**src/rtl/pipe_hazard_ctrl_pkg.sv**
```systemverilog
// Shared types for the rv32i pipeline hazard/control unit.
//   fwd_sel_t    : forwarding mux select per source operand
//   ctrl_state_t : RUN/DRAIN/HALT control state
package pipe_hazard_ctrl_pkg;

    localparam int unsigned REG_AW = 5;

    typedef enum logic [1:0] {
        FWD_RF = 2'd0,
        FWD_E  = 2'd1,
        FWD_M  = 2'd2,
        FWD_W  = 2'd3
    } fwd_sel_t;

    typedef enum logic [1:0] {
        ST_RUN   = 2'd0,
        ST_DRAIN = 2'd1,
        ST_HALT  = 2'd2
    } ctrl_state_t;

endpackage

```
**src/rtl/pipe_hazard_ctrl_fwd_select.sv**
```systemverilog
// Forwarding select for one source operand (purely combinational).
//   rs_i/use_i           : source register and whether it is read
//   e/m/w_rd_i, _wb_i    : downstream destination regs and write enables
//   sel_o                : first matching stage E>M>W, else register file
module pipe_hazard_ctrl_fwd_select
    import pipe_hazard_ctrl_pkg::*;
#(
    parameter int unsigned FWD_DEPTH = 3
) (
    input  logic [REG_AW-1:0] rs_i,
    input  logic              use_i,
    input  logic [REG_AW-1:0] e_rd_i,
    input  logic [REG_AW-1:0] m_rd_i,
    input  logic [REG_AW-1:0] w_rd_i,
    input  logic              e_wb_i,
    input  logic              m_wb_i,
    input  logic              w_wb_i,
    output fwd_sel_t          sel_o
);

    // x0 is hardwired zero, so it never forwards; stages beyond FWD_DEPTH are ignored.
    always_comb begin
        sel_o = FWD_RF;
        if (use_i && (rs_i != '0)) begin
            if ((FWD_DEPTH >= 1) && e_wb_i && (rs_i == e_rd_i)) begin
                sel_o = FWD_E;
            end else if ((FWD_DEPTH >= 2) && m_wb_i && (rs_i == m_rd_i)) begin
                sel_o = FWD_M;
            end else if ((FWD_DEPTH >= 3) && w_wb_i && (rs_i == w_rd_i)) begin
                sel_o = FWD_W;
            end
        end
    end

endmodule

```
**src/rtl/pipe_hazard_ctrl.sv**
```systemverilog
// Central hazard/control unit for the 5-stage rv32i pipeline.
//   Inputs : D sources, E/M/W destinations, load/redirect/memory handshake,
//            W fault + PC, debug halt/resume.
//   Outputs: fwd_a/fwd_b selects, stall_f/d/e/m, bubble_d/e/w,
//            halted, fault_pc, fault_valid.
// Optional: define PIPE_PERF_CNT_EN to add 64-bit cyc_cnt/stall_cnt/flush_cnt.
module pipe_hazard_ctrl
    import pipe_hazard_ctrl_pkg::*;
#(
    parameter int unsigned XLEN      = 32,
    parameter int unsigned FWD_DEPTH = 3,
    parameter int unsigned DRAIN_CYC = 4
) (
    input  logic              clock,
    input  logic              reset_n,
    input  logic [REG_AW-1:0] d_rs1,
    input  logic [REG_AW-1:0] d_rs2,
    input  logic              d_use1,
    input  logic              d_use2,
    input  logic [REG_AW-1:0] e_rd,
    input  logic [REG_AW-1:0] m_rd,
    input  logic [REG_AW-1:0] w_rd,
    input  logic              e_wb,
    input  logic              m_wb,
    input  logic              w_wb,
    input  logic              e_load,
    input  logic              e_redirect,
    input  logic              mem_req,
    input  logic              mem_ready,
    input  logic              w_fault,
    input  logic [XLEN-1:0]   w_pc,
    input  logic              halt_req,
    input  logic              resume_req,
    output fwd_sel_t          fwd_a,
    output fwd_sel_t          fwd_b,
    output logic              stall_f,
    output logic              stall_d,
    output logic              stall_e,
    output logic              stall_m,
    output logic              bubble_d,
    output logic              bubble_e,
    output logic              bubble_w,
    output logic              halted,
    output logic [XLEN-1:0]   fault_pc,
`ifdef PIPE_PERF_CNT_EN
    output logic [63:0]       cyc_cnt,
    output logic [63:0]       stall_cnt,
    output logic [63:0]       flush_cnt,
`endif
    output logic              fault_valid
);

    localparam int unsigned CNT_W = (DRAIN_CYC > 1) ? $clog2(DRAIN_CYC) : 1;

    ctrl_state_t       state_q;
    logic [CNT_W-1:0]  drain_cnt_q;
    logic [XLEN-1:0]   fault_pc_q;
    logic              fault_valid_q;

    fwd_sel_t          sel_a;
    fwd_sel_t          sel_b;
    logic              mem_wait;
    logic              load_use;

    pipe_hazard_ctrl_fwd_select #(.FWD_DEPTH(FWD_DEPTH)) u_fwd_a (
        .rs_i(d_rs1), .use_i(d_use1),
        .e_rd_i(e_rd), .m_rd_i(m_rd), .w_rd_i(w_rd),
        .e_wb_i(e_wb), .m_wb_i(m_wb), .w_wb_i(w_wb),
        .sel_o(sel_a)
    );

    pipe_hazard_ctrl_fwd_select #(.FWD_DEPTH(FWD_DEPTH)) u_fwd_b (
        .rs_i(d_rs2), .use_i(d_use2),
        .e_rd_i(e_rd), .m_rd_i(m_rd), .w_rd_i(w_rd),
        .e_wb_i(e_wb), .m_wb_i(m_wb), .w_wb_i(w_wb),
        .sel_o(sel_b)
    );

    assign mem_wait = mem_req && !mem_ready;
    // An E-stage match always wins the search, so an E select means the load result is needed now.
    assign load_use = e_load && ((sel_a == FWD_E) || (sel_b == FWD_E));

    // Outputs held at zero while reset is asserted.
    assign fwd_a = reset_n ? sel_a : FWD_RF;
    assign fwd_b = reset_n ? sel_b : FWD_RF;

    // Stall/bubble resolution: HALT > mem wait > redirect > load-use > drain fetch gating.
    always_comb begin
        stall_f  = 1'b0;
        stall_d  = 1'b0;
        stall_e  = 1'b0;
        stall_m  = 1'b0;
        bubble_d = 1'b0;
        bubble_e = 1'b0;
        bubble_w = 1'b0;
        if (reset_n) begin
            if (state_q == ST_HALT) begin
                stall_f  = 1'b1;
                stall_d  = 1'b1;
                stall_e  = 1'b1;
                stall_m  = 1'b1;
                bubble_w = 1'b1;
            end else begin
                if (state_q == ST_DRAIN) begin
                    stall_f  = 1'b1;
                    bubble_d = 1'b1;
                end
                if (mem_wait) begin
                    // Everything up to M holds; a held redirect is applied once ready rises.
                    stall_f  = 1'b1;
                    stall_d  = 1'b1;
                    stall_e  = 1'b1;
                    stall_m  = 1'b1;
                    bubble_d = 1'b0;
                    bubble_w = 1'b1;
                end else if (e_redirect) begin
                    bubble_d = 1'b1;
                    bubble_e = 1'b1;
                end else if (load_use && (state_q == ST_RUN)) begin
                    stall_f  = 1'b1;
                    stall_d  = 1'b1;
                    bubble_e = 1'b1;
                end
            end
        end
    end

    // RUN/DRAIN/HALT control with first-fault capture.
    always_ff @(posedge clock or negedge reset_n) begin
        if (!reset_n) begin
            state_q       <= ST_RUN;
            drain_cnt_q   <= '0;
            fault_pc_q    <= '0;
            fault_valid_q <= 1'b0;
        end else begin
            case (state_q)
                ST_RUN: begin
                    if (w_fault) begin
                        state_q <= ST_HALT;
                        if (!fault_valid_q) begin
                            fault_pc_q    <= w_pc;
                            fault_valid_q <= 1'b1;
                        end
                    end else if (halt_req) begin
                        state_q     <= ST_DRAIN;
                        drain_cnt_q <= '0;
                    end
                end
                ST_DRAIN: begin
                    if (w_fault) begin
                        state_q <= ST_HALT;
                        if (!fault_valid_q) begin
                            fault_pc_q    <= w_pc;
                            fault_valid_q <= 1'b1;
                        end
                    end else if (!mem_wait) begin
                        if (drain_cnt_q == CNT_W'(DRAIN_CYC - 1)) begin
                            state_q <= ST_HALT;
                        end else begin
                            drain_cnt_q <= drain_cnt_q + CNT_W'(1);
                        end
                    end
                end
                ST_HALT: begin
                    // A captured fault can only be cleared by reset.
                    if (resume_req && !fault_valid_q) begin
                        state_q <= ST_RUN;
                    end
                end
                default: state_q <= ST_RUN;
            endcase
        end
    end

    assign halted      = (state_q == ST_HALT);
    assign fault_pc    = fault_pc_q;
    assign fault_valid = fault_valid_q;

`ifdef PIPE_PERF_CNT_EN
    logic [63:0] cyc_cnt_q;
    logic [63:0] stall_cnt_q;
    logic [63:0] flush_cnt_q;
    logic        flush_hit;

    assign flush_hit = (state_q != ST_HALT) && !mem_wait && e_redirect;

    // Free-running wrap-around performance counters.
    always_ff @(posedge clock or negedge reset_n) begin
        if (!reset_n) begin
            cyc_cnt_q   <= '0;
            stall_cnt_q <= '0;
            flush_cnt_q <= '0;
        end else begin
            if (state_q != ST_HALT)               cyc_cnt_q   <= cyc_cnt_q + 64'd1;
            if (stall_d && (state_q == ST_RUN))   stall_cnt_q <= stall_cnt_q + 64'd1;
            if (flush_hit)                        flush_cnt_q <= flush_cnt_q + 64'd1;
        end
    end

    assign cyc_cnt   = cyc_cnt_q;
    assign stall_cnt = stall_cnt_q;
    assign flush_cnt = flush_cnt_q;
`endif

endmodule

```
**config.mk**
```make
export PLATFORM = ihp-sg13g2
export DESIGN_NAME = pipe_hazard_ctrl
export DESIGN_NICKNAME = d
export VERILOG_FILES = /design/src/rtl/pipe_hazard_ctrl_pkg.sv /design/src/rtl/pipe_hazard_ctrl_fwd_select.sv /design/src/rtl/pipe_hazard_ctrl.sv
export SDC_FILE = /design/constraint.sdc
export NUM_CORES = 1
export LEC_CHECK = 0
export CORE_ASPECT_RATIO = 2
export CORE_UTILIZATION = 25
export DETAILED_ROUTE_END_ITERATION = 16
export DONT_BUFFER_PORTS = 1
export GPL_TIMING_DRIVEN = 0
export SLEW_MARGIN = 10
export SYNTH_ARGS = -nofsm -noshare
export SYNTH_HDL_FRONTEND = slang
export SYNTH_SLANG_ARGS = --single-unit
```
**constraint.sdc**
```tcl
create_clock -name clock -period 1.4 [get_ports clock]
set_input_delay 0.07 -clock clock [delete_from_list [all_inputs] [get_ports clock]]
set_output_delay 0.07 -clock clock [all_outputs]
set_load 0.005 [all_outputs]
```
==> reports/qor.yml, run 1 <==
finalHoldViolations: 0
fmaxAchievable_mhz: 790.2
gp_congestion: 0.5885
yosys_warnings: 1
grt_usage_pct: 4.874
period_needed_ps: 1266
grt_pass1_wl_mm: 12.21
worstSetupPathType: "reg2reg"
utilization_pct: 27.47
end_kind: "flop"
die_h_um: 203.5
tightest_slew_ps: 273.0
fin_ws_ps: 134.5
ant_nets: 0
numCtsBuffers: 9
fin_crit_sh_pct: 90.39
seq_area_frac_synth_pct: 51.07
core_area_um2: 13890
required_ps: 1450
cap_violations: 0
r2r_setup_slack_ps: 130
drive_gt1_share_pct: 7.407
avgSynthCellArea_um2: 20.51
slowest_delay_ps: 230
tapcell.inserted: 0
synth.distinct_cells: 23
synth_seq_cells: 37
cp.arrival_ps: 1310
io_pins: 116
drv_fanout: 1
grt_pass1_vias: 1433
power.total_mw: 2.343
r2r_end: "fault_pc[5]"
cts-root-buf: "buf_8"
reg2reg_depth: 5
setup_violations: 0
drt_pass1_iterations: 4
p_leak_nw: 651.7
critPathBufInv: 2
num_rows: 44
syn-num-nets: 244
cp_max_fo: 8
power_frac_seq_pct: 63.5
p_comb_share_pct: 4.1
cp_top_family: "buffers and inverters"
place_ws_ps: 115.0
postCtsSetupBuffers: 0
netlist_area_um2: 3549
die-area_um2: 24270
finalNetCount: 259
p_clk_share_pct: 32.4
holdCritPathClass: "in2async"
internal_power_mw: 2.004
finalClockSkew_ps: 1.638
area_growth_pct: 7.515
post_drt_wl_per_cell_um: 44.58
clock_sinks: 37
wirelength_mm: 8.426
die_w_um: 119.3
insertion_delay_ps: 170
detailed_place_hpwl_mm: 7.180
slew_violations: 0
outcome: "finished with violations"
peakVddDrop_uv: 2165
cts_buffer_depth: 2
dr_total_vias: 1335
grt_setup_unrepaired: "no"
htree_levels: 3
path_clk_slew_ps: 30
antenna_found_initial: 0
overflow: 0
drc: 0
io_buffers: 0
cts_tree: "done"
violations: "fanout limit"
slowest_stage: "dfrbpq_1"
drt_iter0_markers: 89
swShare_pct: 14.46
initial_core_util_pct: 25.55
switchingPower_uw: 338.9
worstReg2RegStart: "state_q[1]"
setup_tns_ps: 0
power_density_nw_per_um2: 614.1
cp-start-kind: "flop"
crit_chain: "nand2b_1, nor2_2, buf_8, buf_1, mux2_1"
grt_start_max_net_pins: 46
slew_headroom_pct: 89.11
via_per_inst: 7.063
synthCells: 173
post_cts_resize_count: 0
num_antenna_cells: 0
## final cells by class
type / instances / area [µm²]
repair buffers: 4 / 38.10
clock inverters: 3 / 16.33
inverters: 6 / 32.66
multi-input cells: 125 / 1618
clock buffers: 9 / 212.3
flip-flops and latches: 37 / 1813
fillers: 916 / 10080
plain buffers: 5 / 85.28
## stage by stage
stage | instances | cell area, µm² | hold WS [ps]
after floorplan | 173 | 3549 | 167.0
after global placement | 173 | 3549 | 186.1
after detailed placement | 176 | 3571 | 182.2
after CTS | 188 | 3799 | 4.460
after global routing | 189 | 3816 | 1.725
final | 189 | 3816 | 2.294
## timing repair
item                                   4_1_cts  5_1_grt
endpoints found under the hold margin        0       10
hold buffers                                 0        1
setup endpoints to repair                    0        0
## power by group through the flow
stage / clock network (mW) / logic (mW) / registers [mW]
global placement: 0 / 0.0875 / 1.50
finish: 0.759 / 0.0955 / 1.49
CTS: 0.776 / 0.0913 / 1.49
floorplan: 0 / 0.0783 / 1.49
global route: 0.825 / 0.107 / 1.49
detailed placement: 0 / 0.0900 / 1.50
## how the worst max path moves through the flow
stage | depth (start not counted) | to | start
final | 5 | fault_pc[5] | state_q[1]
after global placement | 4 | fault_pc[29] | state_q[1]
after CTS | 5 | fault_pc[20] | state_q[1]
after global routing | 5 | fault_pc[13] | state_q[1]
after detailed placement | 5 | fault_pc[20] | state_q[1]
after floorplan | 4 | fault_pc[0] | state_q[1]
## worst reg2reg max path: stages (launching register included)
cell	delay, ps
dfrbpq_1	230
nand2b_1	140
nor2_2	190
buf_8	130
buf_1	230
mux2_1	220
## synth_stat cells
cell      count  area [µm²]
dfrbpq_1     37        1813
mux2_1       32       580.6
xor2_1       24       348.4
a21oi_1       8       72.58
nand2_1       8       58.06
nor4_1        7       76.20
inv_1         6       32.66
nor2_1        6       43.55
xnor2_1       6       87.09
o21ai_1       5       45.36
and3_1        4       50.80
nand2b_1      4       36.29
nand4_1       4       43.55
nor3_1        4       36.29
buf_8         3       70.76
nand3_1       3       27.22
nor2b_1       3       27.22
a22oi_1       2       21.70
and2_1        2       18.14
buf_1         2       14.52
a21o_1        1       12.70
nor2_2        1       10.89
nor4_2        1       21.77
## layout by cell type, fill, tap and decap left out, drive strengths merged, types with 2 or more instances in the layout
master / instances
mux2: 32
xor2: 24
nand3: 3
buf: 17
and2: 2
nor2b: 3
nor4: 8
and3: 4
nand2b: 4
xnor2: 6
nand2: 8
nor2: 7
o21ai: 5
nand4: 4
inv: 9
a21oi: 8
nor3: 4
dfrbpq: 37
a22oi: 2
## cell families after synthesis
family	share of synthesized area [%]
XOR/XNOR	12.27
multiplexers	16.36
AO/OA/AOI/OAI	4.292
flip-flops	51.07
AND/OR/NAND/NOR	12.68
buffers and inverters	3.323
## per-layer routing
metal   GRT usage (%)  routed length [µm]  up-vias
Metal1              -                   -      668
Metal2          12.51                4410      645
Metal3          7.496                3834       22
Metal4              0                 181        0
Metal5              0                   0        -
## registers in the layout, indices dropped and copies added, names as in the netlist
name         count
drain_cnt_q      2
state_q          2
fault_pc        32
fault_valid      1
No activity file was read; power rests on OpenSTA's default activity.
==> inputs of run 2 (changes only) <==
--- a/config.mk
+++ b/config.mk
@@ -13,4 +13,5 @@
 export SLEW_MARGIN = 10
 export SYNTH_ARGS = -nofsm -noshare
 export SYNTH_HDL_FRONTEND = slang
+export SYNTH_HIERARCHICAL = 1
 export SYNTH_SLANG_ARGS = --single-unit
==> run 2 against run 1 <==
  * The flow now finishes without violations
  * Worst setup slack worse by 2.2 ps
  * Sequential share of layout area decreased by 0.97 points
  * Sequential cell count is the same
  * Clock power up 0.5%
  * Routed wire length decreased by 1.1%
  * Critical endpoint is now fault_pc[18]
  * Highest routed layer unchanged
==> reports/qor.yml, run 2 <==
outcome: "finished, final reports clean"
tapcell.inserted: 0  # unchanged
yosysMostFrequentCell: "dfrbpq_1"
postCtsSetupBuffers: 0  # unchanged
fmaxAchievable_mhz: 788.8  # -0.17%
critPathBufInv: 2  # unchanged
initial_core_util_pct: 25.66  # +0.11 points
r2r_setup_slack_ps: 130  # about the same
drt_pass1_iterations: 4  # unchanged
r2r_end: "fault_pc[18]"
clock_sinks: 37  # unchanged
fillers: 937  # +2.3%
syn-num-nets: 247  # +1.2%
die-area_um2: 24560  # +1.2%
num_rows: 44  # unchanged
netlist_area_um2: 3605  # +1.6%
place_ws_ps: 94.99  # -20.04 ps
power_density_nw_per_um2: 864.5  # +41%
multi_input_area_um2: 1660  # +2.6%
cp.arrival_ps: 1320  # about the same
post_drt_wl_per_cell_um: 42.95  # -3.7%
finalClockSkew_ps: 2.309  # +0.6706 ps
synth.area.mux_share_pct: 16.21  # -0.15 points
seq_area_frac_synth_pct: 50.28  # -0.80 points
synth.distinct_cells: 27  # +17%
final_common_cell: "dfrbpq_1"
yosysTopAreaCellShare_pct: 50.28  # -0.80 points
area_growth_pct: 8.052
yosys-top-cells-area: "dfrbpq_1, mux2_1, xor2_1"
numCtsBuffers: 9  # unchanged
p_leak_nw: 655.1  # +0.53%
synth_compound_area_share_pct: 5.182  # +0.89 points
final_cell_mix: "dfrbpq_1, mux2_1, xor2_1"
grt_setup_unrepaired: "no"
cp_max_fo: 8  # unchanged
cts_buffer_depth: 2  # unchanged
core_area_um2: 14050  # +1.1%
setup_tns_ps: 0  # unchanged
die_w_um: 119.9  # +0.56%
required_ps: 1450  # about the same
synth_top_area_cell: "dfrbpq_1"
ys.flop_type: "dfrbpq_1"
crit_chain: "nand2b_2, nor2_2, buf_8, buf_1, mux2_1"
grt_pass1_wl_mm: 11.81  # -3.3%
reg2reg_depth: 5  # unchanged
holdCritPathClass: "in2async"
wirelength_mm: 8.333  # -1.1%
peakVddDrop_uv: 4192  # +94%
cap_violations: 0  # unchanged
grt_start_max_net_pins: 43  # -6.5%
post_dp_cell_area_um2: 3634  # +1.8%
slowest_stage: "dfrbpq_1"
die_h_um: 204.8  # +0.65%
synthCells: 176  # +1.7%
drc: 0  # unchanged
path_clk_slew_ps: 30  # about the same
fin_ws_ps: 132.3  # -2.197 ps
synth_seq_cells: 37  # unchanged
io_buffers: 0  # unchanged
fin_cells: 194  # +2.6%
drive_gt1_share_pct: 9.794  # +2.4 points
htree_levels: 3  # unchanged
final_area_um2: 3896  # +2.1%
dp_cells: 180  # +2.3%
finalHoldViolations: 0  # unchanged
grt_usage_pct: 4.657  # -0.22 points
worstReg2RegStart: "state_q[1]"
drv_fanout: 0  # -1
yosys_warnings: 5  # +4
drt_iter0_markers: 95  # +6.7%
slowest_delay_ps: 240  # about the same
finalNetCount: 264  # +1.9%
avgSynthCellArea_um2: 20.48  # -0.15%
via_per_inst: 6.948  # -1.6%
cp_top_family: "buffers and inverters"
period_needed_ps: 1268  # +2.197 ps
antenna_found_initial: 0  # unchanged
overflow: 0  # unchanged
detailed_place_hpwl_mm: 6.997  # -2.5%
synth_xor_area_share_pct: 12.08  # -0.19 points
yosys.area_share.simple_pct: 12.58  # -0.097 points
post_cts_resize_count: 0  # unchanged
end_kind: "flop"
fin_crit_sh_pct: 90.55  # +0.16 points
slew_violations: 0  # unchanged
io_pins: 116  # unchanged
grt_pass1_vias: 1407  # -1.8%
worstSetupPathType: "reg2reg"
cts_tree: "done"
ant_nets: 0  # unchanged
num_antenna_cells: 0  # unchanged
hold_ws_ps: 1.667  # -0.6263 ps
dr_total_vias: 1348  # +0.97%
gp_congestion: 0.6136  # +4.3%
tightest_slew_ps: 266.0  # -6.965 ps
synth_comb_area_leader: "multiplexers"
slew_headroom_pct: 89.39  # +0.28 points
insertion_delay_ps: 170  # about the same
cp-start-kind: "flop"
largest_reg_flops: 32  # unchanged
regArea_um2: 1813  # unchanged
cts-root-buf: "buf_8"
worst-path-stages: 5  # unchanged
synth_commonest_cells: "dfrbpq_1, mux2_1, xor2_1"
setup_violations: 0  # unchanged
-- run 2: worst max-delay path by stage --
stage                    start      endpoint
floorplan             d_rs2[4]       stall_d
global placement      d_rs2[4]       stall_d
detailed placement  state_q[1]  fault_pc[17]
CTS                 state_q[1]  fault_pc[19]
global route          d_rs2[0]       stall_d
finish              state_q[1]  fault_pc[18]
-- run 2: final cells by class --
type / count / area share (%)
Sequential cell: 37 / 46.53
Inverter: 7 / 0.9781
Timing Repair Buffer: 6 / 1.584
Clock buffer: 9 / 5.449
Multi-Input combinational cell: 126 / 42.62
Buffer: 6 / 2.422
Clock inverter: 3 / 0.4192
-- run 2: stage by stage --
stage	total power [mW]	utilization, %
finish	3.368	27.72
global route	3.512	27.72
CTS	3.406	27.49
detailed placement	2.626	25.87
global placement	2.614	25.66
floorplan	2.476	-
-- run 2: where the power goes --
group | switching, mW | internal (mW)
Clock | 0.285 | 0.477
Sequential | 0.207 | 2.02
Combinational | 0.119 | 0.262
Total | 0.612 | 2.76
-- run 2: worst register-to-register path: stages (launching register included) --
cell and delay [ps]:
dfrbpq_1 240, nand2b_2 150, nor2_2 170, buf_8 130, buf_1 240, mux2_1 220
-- run 2: cell families (layout without fill, tap and decap cells) --
kind of cell	after synthesis	in the layout
muxes	32	32
and+or+nand+nor	46	46
xor gates and xnor gates	30	30
buffers and inverters	13	31
DFF	37	37
AOI/OAI and AO/OA	18	18
-- run 2: timing repair --
item,CTS,global route
hold endpoints to repair,0,5
hold buffers,0,2
endpoints found under the setup margin,0,0
-- run 2: metal layers --
layer	track usage (%)	wire length, µm	vias to the layer above
Metal4	0	107	0
Metal5	0	0	-
Metal2	11.39	4166	632
Metal1	-	-	687
Metal3	7.594	4059	29
